`src/rtl/st_drain_buf_pkg.sv`:
```
`default_nettype none
// +--------------------------------------------------------------------+
// | st_drain_buf_pkg : shared widths, drain FSM states, conflict match  |
// | Revision: 1.0                                                        |
// +--------------------------------------------------------------------+
package st_drain_buf_pkg;

  localparam int ADDR_W = 32;
  localparam int DATA_W = 64;
  localparam int STRB_W = 8;

  typedef enum logic [1:0] {
    IDLE      = 2'd0,
    ISSUE     = 2'd1,
    WAIT_RESP = 2'd2
  } sdb_state_t;

  // Two stores conflict when they touch the same doubleword and share a byte lane.
  function automatic logic dword_conflict(
    input logic [ADDR_W-1:0] a_addr,
    input logic [STRB_W-1:0] a_strb,
    input logic [ADDR_W-1:0] b_addr,
    input logic [STRB_W-1:0] b_strb
  );
    return (a_addr[ADDR_W-1:3] == b_addr[ADDR_W-1:3]) && ((a_strb & b_strb) != '0);
  endfunction

endpackage
`default_nettype wire

```
`src/rtl/st_drain_buf_if.sv`:
```
`default_nettype none
// +--------------------------------------------------------------------+
// | st_drain_buf_if : enqueue, memory store, response and query bundle  |
// | Revision: 1.0                                                        |
// +--------------------------------------------------------------------+
interface st_drain_buf_if #(
  parameter int DEPTH = 4
);
  import st_drain_buf_pkg::*;

  localparam int CNT_W = $clog2(DEPTH) + 1;

  logic              enq_valid;
  logic              enq_ready;
  logic [ADDR_W-1:0] enq_addr;
  logic [DATA_W-1:0] enq_wdata;
  logic [STRB_W-1:0] enq_wstrb;

  logic              st_valid;
  logic              st_ready;
  logic [ADDR_W-1:0] st_addr;
  logic [DATA_W-1:0] st_wdata;
  logic [STRB_W-1:0] st_wstrb;

  logic              st_resp_valid;
  logic              st_resp_ready;

  logic [ADDR_W-1:0] chk_addr;
  logic [STRB_W-1:0] chk_wstrb;
  logic              chk_hit;

  logic [CNT_W-1:0]  count;
  logic              drained;

  modport master (
    output enq_valid, enq_addr, enq_wdata, enq_wstrb,
    input  enq_ready,
    input  st_valid, st_addr, st_wdata, st_wstrb,
    output st_ready,
    output st_resp_valid,
    input  st_resp_ready,
    output chk_addr, chk_wstrb,
    input  chk_hit,
    input  count, drained
  );

  modport slave (
    input  enq_valid, enq_addr, enq_wdata, enq_wstrb,
    output enq_ready,
    output st_valid, st_addr, st_wdata, st_wstrb,
    input  st_ready,
    input  st_resp_valid,
    output st_resp_ready,
    input  chk_addr, chk_wstrb,
    output chk_hit,
    output count, drained
  );

endinterface
`default_nettype wire

```
`src/rtl/st_drain_buf_fifo.sv`:
```
`default_nettype none
// +--------------------------------------------------------------------+
// | sdb_fifo : store-buffer storage, wrapping pointers, count, valids   |
// | Revision: 1.0                                                        |
// +--------------------------------------------------------------------+
module sdb_fifo
  import st_drain_buf_pkg::*;
#(
  parameter  int DEPTH = 4,
  localparam int PTR_W = $clog2(DEPTH),
  localparam int CNT_W = PTR_W + 1
) (
  input  logic                          clk,
  input  logic                          rst_n,
  input  logic                          push,
  input  logic                          pop,
  input  logic [ADDR_W-1:0]             push_addr,
  input  logic [DATA_W-1:0]             push_data,
  input  logic [STRB_W-1:0]             push_strb,
  output logic [ADDR_W-1:0]             head_addr,
  output logic [DATA_W-1:0]             head_data,
  output logic [STRB_W-1:0]             head_strb,
  output logic [DEPTH-1:0]              ent_valid,
  output logic [DEPTH-1:0][ADDR_W-1:0]  ent_addr,
  output logic [DEPTH-1:0][STRB_W-1:0]  ent_strb,
  output logic [CNT_W-1:0]              count
);

  logic [DEPTH-1:0][ADDR_W-1:0] addr_q;
  logic [DEPTH-1:0][DATA_W-1:0] data_q;
  logic [DEPTH-1:0][STRB_W-1:0] strb_q;
  logic [DEPTH-1:0]             valid_q;
  logic [PTR_W-1:0]             wr_ptr;
  logic [PTR_W-1:0]             rd_ptr;
  logic                         do_push;
  logic                         do_pop;

  // Local guards keep count inside [0, DEPTH] regardless of the caller.
  assign do_push = push && (count < CNT_W'(DEPTH));
  assign do_pop  = pop && (count != '0);

  always_ff @(posedge clk) begin
    if (!rst_n) begin
      wr_ptr  <= '0;
      rd_ptr  <= '0;
      count   <= '0;
      valid_q <= '0;
    end else begin
      if (do_push) begin
        wr_ptr          <= wr_ptr + 1'b1;
        valid_q[wr_ptr] <= 1'b1;
      end
      if (do_pop) begin
        rd_ptr          <= rd_ptr + 1'b1;
        valid_q[rd_ptr] <= 1'b0;
      end
      case ({do_push, do_pop})
        2'b10:   count <= count + 1'b1;
        2'b01:   count <= count - 1'b1;
        default: count <= count;
      endcase
    end
  end

  always_ff @(posedge clk) begin
    if (do_push) begin
      addr_q[wr_ptr] <= push_addr;
      data_q[wr_ptr] <= push_data;
      strb_q[wr_ptr] <= push_strb;
    end
  end

  assign head_addr = addr_q[rd_ptr];
  assign head_data = data_q[rd_ptr];
  assign head_strb = strb_q[rd_ptr];
  assign ent_valid = valid_q;
  assign ent_addr  = addr_q;
  assign ent_strb  = strb_q;

endmodule
`default_nettype wire

```
`src/rtl/st_drain_buf.sv`:
```
`default_nettype none
// +--------------------------------------------------------------------+
// | st_drain_buf : in-order store drain with one outstanding store and  |
// | load-conflict lookup.  Revision: 1.0                                 |
// +--------------------------------------------------------------------+
module st_drain_buf
  import st_drain_buf_pkg::*;
#(
  parameter int DEPTH = 4
) (
  input logic         clk,
  input logic         rst_n,
  st_drain_buf_if.slave bus
);

  localparam int CNT_W = $clog2(DEPTH) + 1;

  sdb_state_t                   state;
  sdb_state_t                   state_nxt;
  logic                         enq_ready;
  logic                         push;
  logic                         pop;
  logic                         st_valid;
  logic                         st_resp_ready;
  logic [CNT_W-1:0]             count;
  logic [ADDR_W-1:0]            head_addr;
  logic [DATA_W-1:0]            head_data;
  logic [STRB_W-1:0]            head_strb;
  logic [DEPTH-1:0]             ent_valid;
  logic [DEPTH-1:0][ADDR_W-1:0] ent_addr;
  logic [DEPTH-1:0][STRB_W-1:0] ent_strb;
  logic [DEPTH-1:0]             hit_vec;

  // Registered count only: a same-cycle pop never opens a slot.
  assign enq_ready = count < CNT_W'(DEPTH);
  assign push      = bus.enq_valid && enq_ready && (bus.enq_wstrb != '0);
  assign pop       = (state == WAIT_RESP) && bus.st_resp_valid;

  sdb_fifo #(
    .DEPTH (DEPTH)
  ) u_fifo (
    .clk       (clk),
    .rst_n     (rst_n),
    .push      (push),
    .pop       (pop),
    .push_addr (bus.enq_addr),
    .push_data (bus.enq_wdata),
    .push_strb (bus.enq_wstrb),
    .head_addr (head_addr),
    .head_data (head_data),
    .head_strb (head_strb),
    .ent_valid (ent_valid),
    .ent_addr  (ent_addr),
    .ent_strb  (ent_strb),
    .count     (count)
  );

  always_ff @(posedge clk) begin
    if (!rst_n) begin
      state <= IDLE;
    end else begin
      state <= state_nxt;
    end
  end

  // The head stays in the FIFO through WAIT_RESP so it remains visible to chk_hit.
  always_comb begin
    state_nxt     = state;
    st_valid      = 1'b0;
    st_resp_ready = 1'b0;
    unique case (state)
      IDLE: begin
        if ((count != '0) || push) begin
          state_nxt = ISSUE;
        end
      end
      ISSUE: begin
        st_valid = 1'b1;
        if (bus.st_ready) begin
          state_nxt = WAIT_RESP;
        end
      end
      WAIT_RESP: begin
        st_resp_ready = 1'b1;
        if (bus.st_resp_valid) begin
          state_nxt = ((count > CNT_W'(1)) || push) ? ISSUE : IDLE;
        end
      end
      default: begin
        state_nxt = IDLE;
      end
    endcase
  end

  for (genvar i = 0; i < DEPTH; i++) begin : g_chk
    assign hit_vec[i] = ent_valid[i] &&
                        dword_conflict(ent_addr[i], ent_strb[i], bus.chk_addr, bus.chk_wstrb);
  end

  assign bus.enq_ready     = enq_ready;
  assign bus.st_valid      = st_valid;
  assign bus.st_addr       = st_valid ? head_addr : '0;
  assign bus.st_wdata      = st_valid ? head_data : '0;
  assign bus.st_wstrb      = st_valid ? head_strb : '0;
  assign bus.st_resp_ready = st_resp_ready;
  assign bus.chk_hit       = |hit_vec;
  assign bus.count         = count;
  assign bus.drained       = (count == '0) && (state == IDLE);

endmodule
`default_nettype wire
```
`src/flat_wrapper.sv`:
```
// flat-port wrapper written by rule: the top's interface ports become plain ports
module st_drain_buf_flat import st_drain_buf_pkg::*;
#(
  parameter int DEPTH = 4
)
  (clk, rst_n, bus_enq_valid, bus_enq_addr, bus_enq_wdata, bus_enq_wstrb, bus_enq_ready, bus_st_valid, bus_st_addr, bus_st_wdata, bus_st_wstrb, bus_st_ready, bus_st_resp_valid, bus_st_resp_ready, bus_chk_addr, bus_chk_wstrb, bus_chk_hit, bus_count, bus_drained);
  st_drain_buf_if #(.DEPTH(DEPTH)) bus_i ();
  input logic clk;
  input logic rst_n;
  input wire logic [$bits(bus_i.enq_valid)-1:0] bus_enq_valid;
  input wire logic [$bits(bus_i.enq_addr)-1:0] bus_enq_addr;
  input wire logic [$bits(bus_i.enq_wdata)-1:0] bus_enq_wdata;
  input wire logic [$bits(bus_i.enq_wstrb)-1:0] bus_enq_wstrb;
  output wire logic [$bits(bus_i.enq_ready)-1:0] bus_enq_ready;
  output wire logic [$bits(bus_i.st_valid)-1:0] bus_st_valid;
  output wire logic [$bits(bus_i.st_addr)-1:0] bus_st_addr;
  output wire logic [$bits(bus_i.st_wdata)-1:0] bus_st_wdata;
  output wire logic [$bits(bus_i.st_wstrb)-1:0] bus_st_wstrb;
  input wire logic [$bits(bus_i.st_ready)-1:0] bus_st_ready;
  input wire logic [$bits(bus_i.st_resp_valid)-1:0] bus_st_resp_valid;
  output wire logic [$bits(bus_i.st_resp_ready)-1:0] bus_st_resp_ready;
  input wire logic [$bits(bus_i.chk_addr)-1:0] bus_chk_addr;
  input wire logic [$bits(bus_i.chk_wstrb)-1:0] bus_chk_wstrb;
  output wire logic [$bits(bus_i.chk_hit)-1:0] bus_chk_hit;
  output wire logic [$bits(bus_i.count)-1:0] bus_count;
  output wire logic [$bits(bus_i.drained)-1:0] bus_drained;
  assign bus_i.enq_valid = bus_enq_valid;
  assign bus_i.enq_addr = bus_enq_addr;
  assign bus_i.enq_wdata = bus_enq_wdata;
  assign bus_i.enq_wstrb = bus_enq_wstrb;
  assign bus_enq_ready = bus_i.enq_ready;
  assign bus_st_valid = bus_i.st_valid;
  assign bus_st_addr = bus_i.st_addr;
  assign bus_st_wdata = bus_i.st_wdata;
  assign bus_st_wstrb = bus_i.st_wstrb;
  assign bus_i.st_ready = bus_st_ready;
  assign bus_i.st_resp_valid = bus_st_resp_valid;
  assign bus_st_resp_ready = bus_i.st_resp_ready;
  assign bus_i.chk_addr = bus_chk_addr;
  assign bus_i.chk_wstrb = bus_chk_wstrb;
  assign bus_chk_hit = bus_i.chk_hit;
  assign bus_count = bus_i.count;
  assign bus_drained = bus_i.drained;
  st_drain_buf #(.DEPTH(DEPTH)) u_core (.clk(clk), .rst_n(rst_n), .bus(bus_i));
endmodule
```
`config.mk`:
```
export PLATFORM = ihp-sg13g2
export DESIGN_NAME = st_drain_buf_flat
export DESIGN_NICKNAME = d
export VERILOG_FILES = /design/src/rtl/st_drain_buf_pkg.sv /design/src/rtl/st_drain_buf_if.sv /design/src/rtl/st_drain_buf_fifo.sv /design/src/rtl/st_drain_buf.sv /design/src/flat_wrapper.sv
export SDC_FILE = /design/constraint.sdc
export NUM_CORES = 1
export LEC_CHECK = 0
export BUFFER_PORTS_ARGS = -buffer_cell sg13g2_buf_4
export CORE_MARGIN = 24
export CORE_UTILIZATION = 35
export CTS_CLUSTER_DIAMETER = 80
export CTS_CLUSTER_SIZE = 7
export DETAILED_ROUTE_END_ITERATION = 8
export MAX_ROUTING_LAYER = Metal4
export PLACE_DENSITY = 0.62
export SKIP_LAST_GASP = 1
export SLEW_MARGIN = 20
export SYNTH_ARGS = -nofsm -noshare
export SYNTH_HDL_FRONTEND = slang
export SYNTH_SLANG_ARGS = --single-unit
```
`constraint.sdc`:
```
create_clock -name clk -period 2 [get_ports clk]
set_input_delay 0.4 -clock clk [delete_from_list [all_inputs] [get_ports clk]]
set_output_delay 0.4 -clock clk [all_outputs]
set_load 0.1 [all_outputs]
```
==> metrics.md, run 1 <==
| Metric | Value |
|---|---|
| Max-slew violations | 0 |
| Drt first pass iters | 5 |
| Final min period | between 1.5 and 2 ns |
| Hold Violations, Final | 0 |
| NumNets Final | about 2400 |
| Slew @ Worst Pin | between 0.3 and 0.4 ns |
| Worst Hold Class | primary input to flop |
| Clk sink count | approximately 430 |
| Failing checks | max-fanout violations |
| Die Footprint | ~0.14 mm² |
| Multi-input gate area | roughly 0.016 mm² |
| Leakage | 4120 nW |
| Final Cycle Share | 0.967 |
| TritonCTS buffer count | between 80 and 90 |
| Register bit total from synthesis | 429 |
| TritonCTS clock tree | built |
| Initial core utilization | 0.353 |
| CP Max Fanout | 3 |
| Clk slew on worst S/H paths | about 0.02 ns |
| Number of port buffers | around 260 |
| Vias | 12800 |
| Initial detailed-routing violation count | 552 |
| Share of cells above drive strength 1 | 0.199 |
| First-pass GRT wire length | between 100000 and 150000 µm |
| Synth warn | 1 |
| Critical path type | flop to output port |
| Max Cap Viol | 0 |
| Fillcell total | 6134 |
| Worst Path Required | 1.60 ns |
| Final setup fails | 0 |
| PD cells | 641 mW/mm² |
| Headroom to the max-slew limit | 0.842 |
| Critical Path Sink Type | output port |
| Type of origin of the critical path | flop |
| Worst skew pair latency | approximately 0.34 ns |
| Cell accounting for the most synthesized area | dfrbpq_1 |
| Tapcell Cnt | 0 |
| Maximum root-to-sink buffer count | 3 |
| Clk root buf | buf_16 |
| Routed wire length | a little over 80000 µm |
| Initial antenna violation count | 0 |
| Drt via density | about 5.7 |
| Hold-fix buffer count after cts | 0 |
| CP arrival | ~1.5 ns |
| Worst vdd ir | around 29 mV |
| Gr usage total | 0.103 |
| Post-synth top cells | 429 x dfrbpq_1, 416 x mux2_1, 112 x xor2_1 |
| Core Area | between 0.1 and 0.15 mm² |
| GRT overflow | 0 |
| Skew final | roughly 0.018 ns |
| Die height | around 380 µm |
| Max Fclk | around 0.52 GHz |
| I/O pin count | about 260 |
| RSZ-0062 raised after global routing | yes |
| Crit path max-delay cell type | dfrbpq_1 |
| Yosys cell types | 31 |
| Final WS setup | between 0.06 and 0.07 ns |
| Top cells by area, synth | dfrbpq_1 55%, mux2_1 20%, mux4_1 10% |
| Most common cell in the netlist | dfrbpq_1 |
| Htree depth | 4 |
| Gpl congestion | 0.673 |
| Seq/Total Area, Yosys | 0.546 |
| Largest net degree at the start of global routing | 17 |
| Post-synth top area share | 0.546 |
| DRC violations left | 0 |
| Setup TNS | 0 ns |
| Post-route ant nets | 0 |
| Most used DFF post-synth | dfrbpq_1 |
| Avg Cell Area, Syn | 26.8 µm² |
| Pre-CTS WS | 0.00730 ns |
| Die W | roughly 380 µm |
| Cell area after synthesis | approximately 0.038 mm² |
| FF/Latch Area | between 0.02 and 0.025 mm² |
| Vias in the first global route | between 10000 and 15000 |
| HPWL Detailed | around 65000 µm |
| Number of diodes | 0 |
| Max-fanout violation count | 1 |
| # rows | 87 |
| Outcome | complete, but fails checks |
| CP max stage delay | 0.20 ns |
| Area Overhead vs Synth | 27.9% |
| Crit-path cells | xor2_1 > nor4_2 > buf_1 > nand4_1 > nor3_2 > or4_1 > buf_8 |
| Mapped Cells | around 1400 |
| Routed WL per cell | 36.4 µm |
## metrics by stage
| stage | util | cells | hold WS, ns | total power [W] | cell area [µm²] |
|---|---|---|---|---|---|
| finish | 0.452 | 2251 | 0.266 | 0.0315 | 49200 |
| global route | 0.452 | 2251 | 0.159 | 0.0327 | 49200 |
| CTS | 0.451 | 2248 | 0.197 | 0.0317 | 49100 |
| detailed placement | 0.415 | 2160 | 0.309 | 0.0227 | 45200 |
| global placement | 0.415 | 2160 | 0.308 | 0.0226 | 45200 |
| floorplan | - | 1863 | 0.277 | 0.0209 | 41600 |
## layout make-up
cell class	count	area share
timing repair buffer	434	0.117
clock buffer	84	0.0765
inverter	11	0.00122
multi-input combinational	862	0.315
tie	429	0.0632
sequential	429	0.427
clock inverter	2	0.000442
## power by group
group          switching, W  internal, W  total (W)
Clock               0.00284      0.00603    0.00887
Combinational       0.00269      0.00297    0.00566
Sequential          0.00133       0.0157     0.0170
Total               0.00685       0.0247     0.0315
## sequential cells by signal (all words and copies together) (netlist names)
signal / count
u_core.u_fifo.data_q: 256
u_core.u_fifo.ent_addr: 128
u_core.u_fifo.ent_strb: 32
u_core.u_fifo.ent_valid: 4
u_core.u_fifo.count: 3
u_core.state: 2
u_core.u_fifo.rd_ptr: 2
u_core.u_fifo.wr_ptr: 2
## metal layers
| layer | track usage | wire [µm] | up-vias |
|---|---|---|---|
| Metal5 | - | 0 | - |
| Metal4 | 0 | 689 | 0 |
| Metal3 | 0.130 | 39000 | 90 |
| Metal2 | 0.172 | 42200 | 5865 |
| Metal1 | - | - | 6869 |
## path summary, 6_finish.rpt
kind / start / end / slack (ns) / cells after the start
setup reg to reg: u_core.u_fifo.wr_ptr[0] / u_core.u_fifo.data_q[106] / 0.63 / 5
setup / recovery: u_core.u_fifo.ent_addr[51] / bus_chk_hit / 0.07 / 7
hold reg to reg: u_core.u_fifo.data_q[165] / u_core.u_fifo.data_q[165] / 0.31 / 1
hold / removal: bus_enq_wdata[0] / u_core.u_fifo.data_q[64] / 0.27 / 2
## cell families (layout without fill, tap and decap cells)
| family | after synthesis | in the layout | synth area share |
|---|---|---|---|
| compound gates | 31 | 31 | 0.00875 |
| flops | 429 | 429 | 0.546 |
| other cells | 1 | 429 | 0.000189 |
| xor+xnor | 120 | 120 | 0.0453 |
| simple gates | 191 | 191 | 0.0477 |
| buf+inv | 143 | 531 | 0.0530 |
| mux | 520 | 520 | 0.299 |
## worst max-delay path: cells and delay by family, from the launching register on
kind / cells / cell delay, ns
DFF: 1 / 0.20
buffers and inverters: 2 / 0.25
xor gates and xnor gates: 1 / 0.12
and+or+nand+nor: 4 / 0.63
## placed cells by master, fill, tap and decap left out, types with 3 or more instances in the layout
| master | count |
|---|---|
| mux2_1 | 416 |
| xnor2_1 | 8 |
| nand2b_1 | 3 |
| inv_1 | 11 |
| o21ai_1 | 6 |
| or4_1 | 3 |
| a21oi_1 | 4 |
| nor4_2 | 6 |
| buf_4 | 279 |
| xor2_1 | 112 |
| buf_8 | 28 |
| a221oi_1 | 5 |
| dfrbpq_2 | 4 |
| buf_2 | 40 |
| tiehi | 429 |
| buf_1 | 87 |
| nand3_1 | 7 |
| dfrbpq_1 | 425 |
| buf_16 | 84 |
| nand4_1 | 8 |
| and2_1 | 108 |
| nor3_1 | 7 |
| mux4_1 | 104 |
| a22oi_1 | 16 |
| nand2_1 | 4 |
| nor3_2 | 4 |
| nor4_1 | 24 |
| nor2_1 | 9 |
## timing repair
action / CTS / global route
endpoints found under the setup margin: 98 / 49
gates resized for setup: 5 / 14
pin swaps: 4 / 8
setup buffers: 2 / 3
Note: power is estimated with default switching activity, not from simulation.
==> run 2: changes to the inputs <==
Settings changed: GPL_TIMING_DRIVEN from default to 0, PLACE_DENSITY 0.62 to 0.64.
Clock period 2 ns to 1.55 ns, I/O delays scaled along.
==> run 2 against run 1 <==
Net effect:
- critical path type unchanged
- critical path depth shrank 1
- worst setup slack lost 0.37 ns
- critical endpoint unchanged
- largest power group unchanged
- the flow finishes with violations (max-fanout violations, negative setup slack)
- total power grew 33%
- cell count grew 3.3%
- utilization grew 5.2 points
- die area is the same
- sequential power grew 29%
- sequential share of layout area shrank 4.4 points
==> metrics.md, run 2 (same netlist as run 1, synthesis figures left out) <==
| Metric | Value |
|---|---|
| Outcome | complete, but fails checks (unchanged) |
| Failing checks | max-fanout violations, negative setup slack (was max-fanout violations) |
| Drt via density | 5.72 (was 5.70) |
| Buf+Inv Stages, Crit Path | 1 (was 2) |
| GRT overflow | 0 (unchanged) |
| Slew @ Worst Pin | 0.324 ns (was 0.396 ns) |
| Routed wire length | 89400 µm (was 81800 µm) |
| Initial detailed-routing violation count | 461 (was 552) |
| Worst r2r dst | u_core.u_fifo.data_q[6] (was u_core.u_fifo.data_q[106]) |
| Largest register by flop count | u_core.u_fifo.data_q (unchanged) |
| Die height | 380 µm (unchanged) |
| Core Area | 0.109 mm² (unchanged) |
| Final instance area | 0.0549 mm² (was 0.0492 mm²) |
| Die Footprint | 0.144 mm² (unchanged) |
| TritonCTS clock tree | built (unchanged) |
| Post-route insts no fill | 2325 (was 2251) |
| Initial core utilization | 0.353 (unchanged) |
| HPWL Detailed | 69200 µm (was 64800 µm) |
| Worst vdd ir | 15.8 mV (was 28.5 mV) |
| P_int | 0.0329 W (was 0.0247 W) |
| Hold Violations, Final | 0 (unchanged) |
| Gr usage total | 0.111 (was 0.103) |
| Max-slew violations | 0 (unchanged) |
| Final setup fails | 118 (was 0) |
| Setup TNS | -9.70 ns (was 0 ns) |
| Clk root buf | buf_16 (unchanged) |
| R2r startpoint | u_core.u_fifo.count[2] (was u_core.u_fifo.wr_ptr[0]) |
| Initial antenna violation count | 2 (was 0) |
| Inst Count DP | 2163 (was 2160) |
| # rows | 87 (unchanged) |
| Setup crit start | u_core.u_fifo.ent_addr[80] (was u_core.u_fifo.ent_addr[51]) |
| Vias in the first global route | 15100 (was 14800) |
| Crit. path cell count | 6 (was 7) |
| Instance area at placement | 0.0454 mm² (was 0.0452 mm²) |
| RSZ-0062 raised after global routing | yes (unchanged) |
| Die W | 380 µm (unchanged) |
| Fillcell total | 5626 (was 6134) |
| Leakage | 3990 nW (was 4120 nW) |
| Flop2flop setup slack | -0.03 ns (was 0.63 ns) |
| Clock power frac | 0.270 (was 0.281) |
| Commonest non-fill, non-tap cell in the layout | tiehi (unchanged) |
| Skew final | 0.0309 ns (was 0.0185 ns) |
| Largest net degree at the start of global routing | 17 (unchanged) |
| Max reg flops | 256 (unchanged) |
| CP max stage delay | 0.32 ns (was 0.20 ns) |
| Number of port buffers | 220 (was 257) |
| Tapcell Cnt | 0 (unchanged) |
| Switching Power | 0.00908 W (was 0.00685 W) |
| Final WS setup | -0.305 ns (was 0.0667 ns) |
| NumNets Final | 2468 (was 2397) |
| Maximum root-to-sink buffer count | 3 (unchanged) |
| Final min period | 1.85 ns |
| Max Cap Viol | 0 (unchanged) |
| CP top delay family | simple AND/OR/NAND/NOR gates (unchanged) |
| Drt first pass iters | 5 (unchanged) |
| Clk slew on worst S/H paths | 0.02 ns (about the same) |
| Post-route ant nets | 0 (unchanged) |
| Gate power share | 0.207 (was 0.179) |
| I/O pin count | 261 (unchanged) |
| PD cells | 765 mW/mm² (was 641 mW/mm²) |
| Final Cycle Share | 1.20 |
| Crit path max-delay cell type | nor4_1 (was dfrbpq_1) |
| Max-fanout violation count | 1 (unchanged) |
| Share of cells above drive strength 1 | 0.250 (was 0.199) |
| CP Max Fanout | 3 (unchanged) |
| Pre-CTS WS | -1.18 ns (was 0.00730 ns) |
| Multi-input gate area | 0.0156 mm² (was 0.0155 mm²) |
| Clk sink count | 429 (unchanged) |
| Switch share | 0.216 (was 0.217) |
| CP arrival | 1.54 ns (was 1.53 ns) |
| Util after Layout | 0.504 (was 0.452) |
| Critical Path Sink | bus_chk_hit (unchanged) |
| TritonCTS buffer count | 80 (was 81) |
| Leading cell types in the layout, fill and taps excluded | 429 x tiehi, 423 x dfrbpq_1, 416 x mux2_1 (was 429 x tiehi, 425 x dfrbpq_1, 416 x mux2_1) |
| Worst skew pair latency | 0.35 ns (was 0.34 ns) |
| Headroom to the max-slew limit | 0.871 (was 0.842) |
| DRC violations left | 0 (unchanged) |
| Gpl congestion | 0.676 (was 0.673) |
| Sequential share of power | 0.523 (was 0.539) |
| First-pass GRT wire length | 128000 µm (was 120000 µm) |
| Critical path type | flop to output port (unchanged) |
| Crit-path cells | xor2_1 > nor4_1 > nand4_1 > nor3_1 > or4_2 > buf_16 (was xor2_1 > nor4_2 > buf_1 > nand4_1 > nor3_2 > or4_1 > buf_8) |
| Type of origin of the critical path | flop (unchanged) |
| Critical Path Sink Type | output port (unchanged) |
| FF/Latch Area | 0.0210 mm² (about the same) |
| Routed WL per cell | 38.4 µm (was 36.4 µm) |
| Max Fclk | roughly 0.54 GHz |
| Area Overhead vs Synth | 42.5% (was 27.9%) |
| Htree depth | 4 (unchanged) |
| Reg2reg path depth | 10 (was 5) |
| Worst Path Required | 1.24 ns (was 1.60 ns) |
| Worst Hold Class | primary input to flop (unchanged) |
| Vias | 13300 (was 12800) |
## run 2: changes by cell type in the layout (fill, tap and decap cells not counted), moves of 3 or more
cell	delta
buf_16	+101
buf_8	+117
and2_1	-62
buf_2	-5
buf_1	-29
and2_2	+62
buf_4	-147
dlygate4sd3_1	+33
inv_2	+3
## run 2: power groups by stage
stage	Combinational [W]	Clock (W)	Sequential [W]
2_1_floorplan	0.00554	0	0.0214
3_3_place_gp	0.00719	0	0.0219
3_5_place_dp	0.00736	0	0.0220
4_1_cts	0.00848	0.0115	0.0219
5_1_grt	0.00921	0.0119	0.0223
6_report	0.00867	0.0113	0.0219
## run 2: worst min-delay path by stage
stage,start,end,slack (ns),depth (start not counted)
detailed placement,u_core.u_fifo.data_q[24],u_core.u_fifo.data_q[24],0.31,1
finish,bus_enq_wdata[29],u_core.u_fifo.data_q[157],0.17,2
floorplan,u_core.u_fifo.ent_valid[0],u_core.u_fifo.ent_valid[0],0.28,2
global route,bus_enq_wdata[34],u_core.u_fifo.data_q[226],0.005,2
CTS,bus_enq_wstrb[5],u_core.u_fifo.ent_strb[13],0.10,2
global placement,u_core.u_fifo.data_q[153],u_core.u_fifo.data_q[153],0.31,1
## run 2: what timing repair did
item	CTS	global route
setup buffers	39	18
resized for setup	476	96
cloned	0	0
pin swaps	51	52
hold endpoints to repair	0	100
setup endpoints to repair	460	190
hold buffers	0	33
## run 2: cell type report
| type | instances | share of cell area |
|---|---|---|
| Inverter | 11 | 0.00109 |
| Clock buffer | 82 | 0.0678 |
| Antenna cell | 2 | 0.000198 |
| Multi-Input combinational cell | 862 | 0.285 |
| Buffer | 125 | 0.0481 |
| Tie cell | 429 | 0.0568 |
| Clock inverter | 4 | 0.000496 |
| Sequential cell | 429 | 0.383 |
| Timing Repair Buffer | 381 | 0.158 |
## run 2: metrics by stage
stage                     total power, W  hold slack, ns
after CTS                         0.0419           0.104
after floorplan                   0.0269           0.277
after global routing              0.0434         0.00458
final                             0.0420           0.174
after detailed placement          0.0294           0.309
after global placement            0.0290           0.308
## run 2: layer usage
layer	up-vias	GRT usage	wire (µm)
Metal2	6168	0.191	47200
Metal3	107	0.135	41200
Metal5	-	-	0
Metal1	7029	-	-
Metal4	0	0.000440	957
==> run 3: changes to the inputs <==
Settings changed: PLACE_DENSITY 0.64 to 0.54.
Clock period 1.55 ns to 1.6 ns, I/O delays scaled along.
==> run 3 against run 2 <==
Net effect:
- the run still ends with max-fanout violations, negative setup slack unresolved
- via count decreased by 2.1%
- worst setup slack improved by 0.0052 ns
- register-to-register slack improved by 0.11 ns
- final area decreased by 1.3%
- non-clock buffer count decreased by 33
- routed wire length increased by 0.50%
- first-iteration DRC count decreased by 3.0%
- sequential power decreased by 3%
- cell count decreased by 1.5%
- combinational power decreased by 3.8%
- clock-buffer cell count unchanged
- sequential cell count unchanged
==> metrics.md, run 3 (same netlist as run 1, synthesis figures left out) <==
| Metric | Value |
|---|---|
| Outcome | complete, but fails checks (unchanged) |
| Failing checks | max-fanout violations, negative setup slack (unchanged) |
| PD cells | 748 mW/mm² (was 765 mW/mm²) |
| Inst Count DP | 2163 (unchanged) |
| Worst vdd ir | 9.99 mV (was 15.8 mV) |
| Routed WL per cell | 39.2 µm (was 38.4 µm) |
| I/O pin count | 261 (unchanged) |
| Maximum root-to-sink buffer count | 3 (unchanged) |
| Gr usage total | 0.112 (was 0.111) |
| Routed wire length | 89800 µm (was 89400 µm) |
| Vias | 13000 (was 13300) |
| Initial core utilization | 0.353 (unchanged) |
| Gpl congestion | 0.657 (was 0.676) |
| Htree depth | 4 (unchanged) |
| CP Max Fanout | 3 (unchanged) |
| HPWL Detailed | 70000 µm (was 69200 µm) |
| Largest register by flop count | u_core.u_fifo.data_q (unchanged) |
| Max-slew violations | 0 (unchanged) |
| Critical Path Sink Type | output port (unchanged) |
| Final instance area | 0.0542 mm² (was 0.0549 mm²) |
| Area Overhead vs Synth | 40.7% (was 42.5%) |
| First-pass GRT wire length | 129000 µm (was 128000 µm) |
| Type of origin of the critical path | flop (unchanged) |
| Hold Violations, Final | 0 (unchanged) |
| Commonest non-fill, non-tap cell in the layout | tiehi (unchanged) |
| Initial detailed-routing violation count | 447 (was 461) |
| Tapcell Cnt | 0 (unchanged) |
| Crit-path cells | xor2_1 > nor4_2 > nand4_1 > nor3_2 > or4_2 > buf_16 (was xor2_1 > nor4_1 > nand4_1 > nor3_1 > or4_2 > buf_16) |
| Max Cap Viol | 0 (unchanged) |
| CP max stage delay | 0.30 ns (was 0.32 ns) |
| Largest net degree at the start of global routing | 17 (unchanged) |
| Worst Path Required | 1.28 ns (was 1.24 ns) |
| CP arrival | 1.58 ns (was 1.54 ns) |
| Post-route ant nets | 0 (unchanged) |
| Share of cells above drive strength 1 | 0.250 (about the same) |
| RSZ-0062 raised after global routing | yes (unchanged) |
| Worst skew pair latency | 0.33 ns (was 0.35 ns) |
| Die height | 380 µm (unchanged) |
| # rows | 87 (unchanged) |
| Worst Hold Class | primary input to flop (unchanged) |
| Die W | 380 µm (unchanged) |
| GRT overflow | 0 (unchanged) |
| Max-fanout violation count | 1 (unchanged) |
| Drt via density | 5.69 (was 5.72) |
| Initial antenna violation count | 1 (was 2) |
| Final Cycle Share | 1.19 |
| Clk slew on worst S/H paths | 0.02 ns (about the same) |
| NumNets Final | 2435 (was 2468) |
| Hold-fix buffer count after cts | 0 (unchanged) |
| Final min period | ~1.9 ns |
| Max reg flops | 256 (unchanged) |
| Critical path type | flop to output port (unchanged) |
| Clk root buf | buf_16 (unchanged) |
| Headroom to the max-slew limit | 0.866 (was 0.871) |
| TritonCTS clock tree | built (unchanged) |
| Die Footprint | 0.144 mm² (unchanged) |
| Leading cell types in the layout, fill and taps excluded | 429 x tiehi, 423 x dfrbpq_1, 416 x mux2_1 (unchanged) |
| Crit path max-delay cell type | nand4_1 (was nor4_1) |
| Number of port buffers | 220 (unchanged) |
| Skew final | 0.00654 ns (was 0.0309 ns) |
| DRC violations left | 0 (unchanged) |
| CP top delay family | simple AND/OR/NAND/NOR gates (unchanged) |
| Instance area at placement | 0.0454 mm² (unchanged) |
| TritonCTS buffer count | 80 (unchanged) |
| Core Area | 0.109 mm² (unchanged) |
| Final WS setup | -0.299 ns (was -0.305 ns) |
| Final setup fails | 88 (was 118) |
| Leakage | 4000 nW (was 3990 nW) |
| Slew @ Worst Pin | 0.336 ns (was 0.324 ns) |
| Clk sink count | 429 (unchanged) |
| Post-route insts no fill | 2290 (was 2325) |
| Buf+Inv Stages, Crit Path | 1 (unchanged) |
| Drt first pass iters | 4 (was 5) |
| Max Fclk | 0.526 GHz |
| Vias in the first global route | 15100 (about the same) |
## run 3: changes by cell type in the layout (fill, tap and decap cells not counted), sizes merged
cell         change
dlygate4sd3     -33
antennanp        -1
inv              -1
## run 3: worst register-to-register path, stage delays in order (launching register included)
cell,delay (ns)
dfrbpq_1,0.19
buf_4,0.08
buf_4,0.10
nor4_1,0.17
buf_4,0.15
buf_8,0.09
buf_4,0.15
buf_8,0.10
buf_2,0.16
mux2_1,0.20
## run 3: repair_timing
action	4_1_cts	5_1_grt
pin swaps	50	57
setup buffers	30	21
gates resized for setup	452	100
endpoints found under the setup margin	442	299
## run 3: metal layers
| layer | GRT usage | wire, µm | up-vias |
|---|---|---|---|
| Metal5 | - | 0 | - |
| Metal4 | 0.000381 | 1280 | 0 |
| Metal3 | 0.139 | 42200 | 110 |
| Metal2 | 0.191 | 46400 | 5948 |
| Metal1 | - | - | 6963 |
## run 3: layout make-up
type	instances	area [µm²]
timing repair buffer	346	7810
clock buffer	82	3700
inverter	11	59.9
fill	5773	54800
clock inverter	3	27.2
buffer	127	2790
antenna	1	5.44
tie	429	3110
sequential	429	21000
multi-input combinational	862	15600
## run 3: metrics by stage
step	utilization	hold slack (ns)	setup TNS (ns)	total power [W]	worst slack, ns
2_1_floorplan	-	0.277	0	0.0261	0.0421
3_3_place_gp	0.411	0.308	-40.51	0.0283	-0.598
3_5_place_dp	0.417	0.309	-286.53	0.0285	-1.11
4_1_cts	0.486	0.117	-11.41	0.0405	-0.381
5_1_grt	0.497	0.104	-16.67	0.0420	-0.436
6_report	0.497	0.190	-4.16	0.0405	-0.299
## run 3: final timing paths
kind / startpoint / endpoint / slack (ns) / depth (start not counted)
worst max-delay path: u_core.u_fifo.ent_addr[30] / bus_chk_hit / -0.30 / 6
worst min-delay path: bus_enq_wstrb[5] / u_core.u_fifo.ent_strb[13] / 0.19 / 2
worst max register to register: u_core.u_fifo.count[2] / u_core.u_fifo.data_q[95] / 0.08 / 9
worst min register to register: u_core.u_fifo.data_q[87] / u_core.u_fifo.data_q[87] / 0.31 / 1
## run 3: report_power, final
group	internal [W]	switching (W)
Sequential	0.0196	0.00163
Clock	0.00740	0.00354
Combinational	0.00474	0.00360
Total	0.0317	0.00877
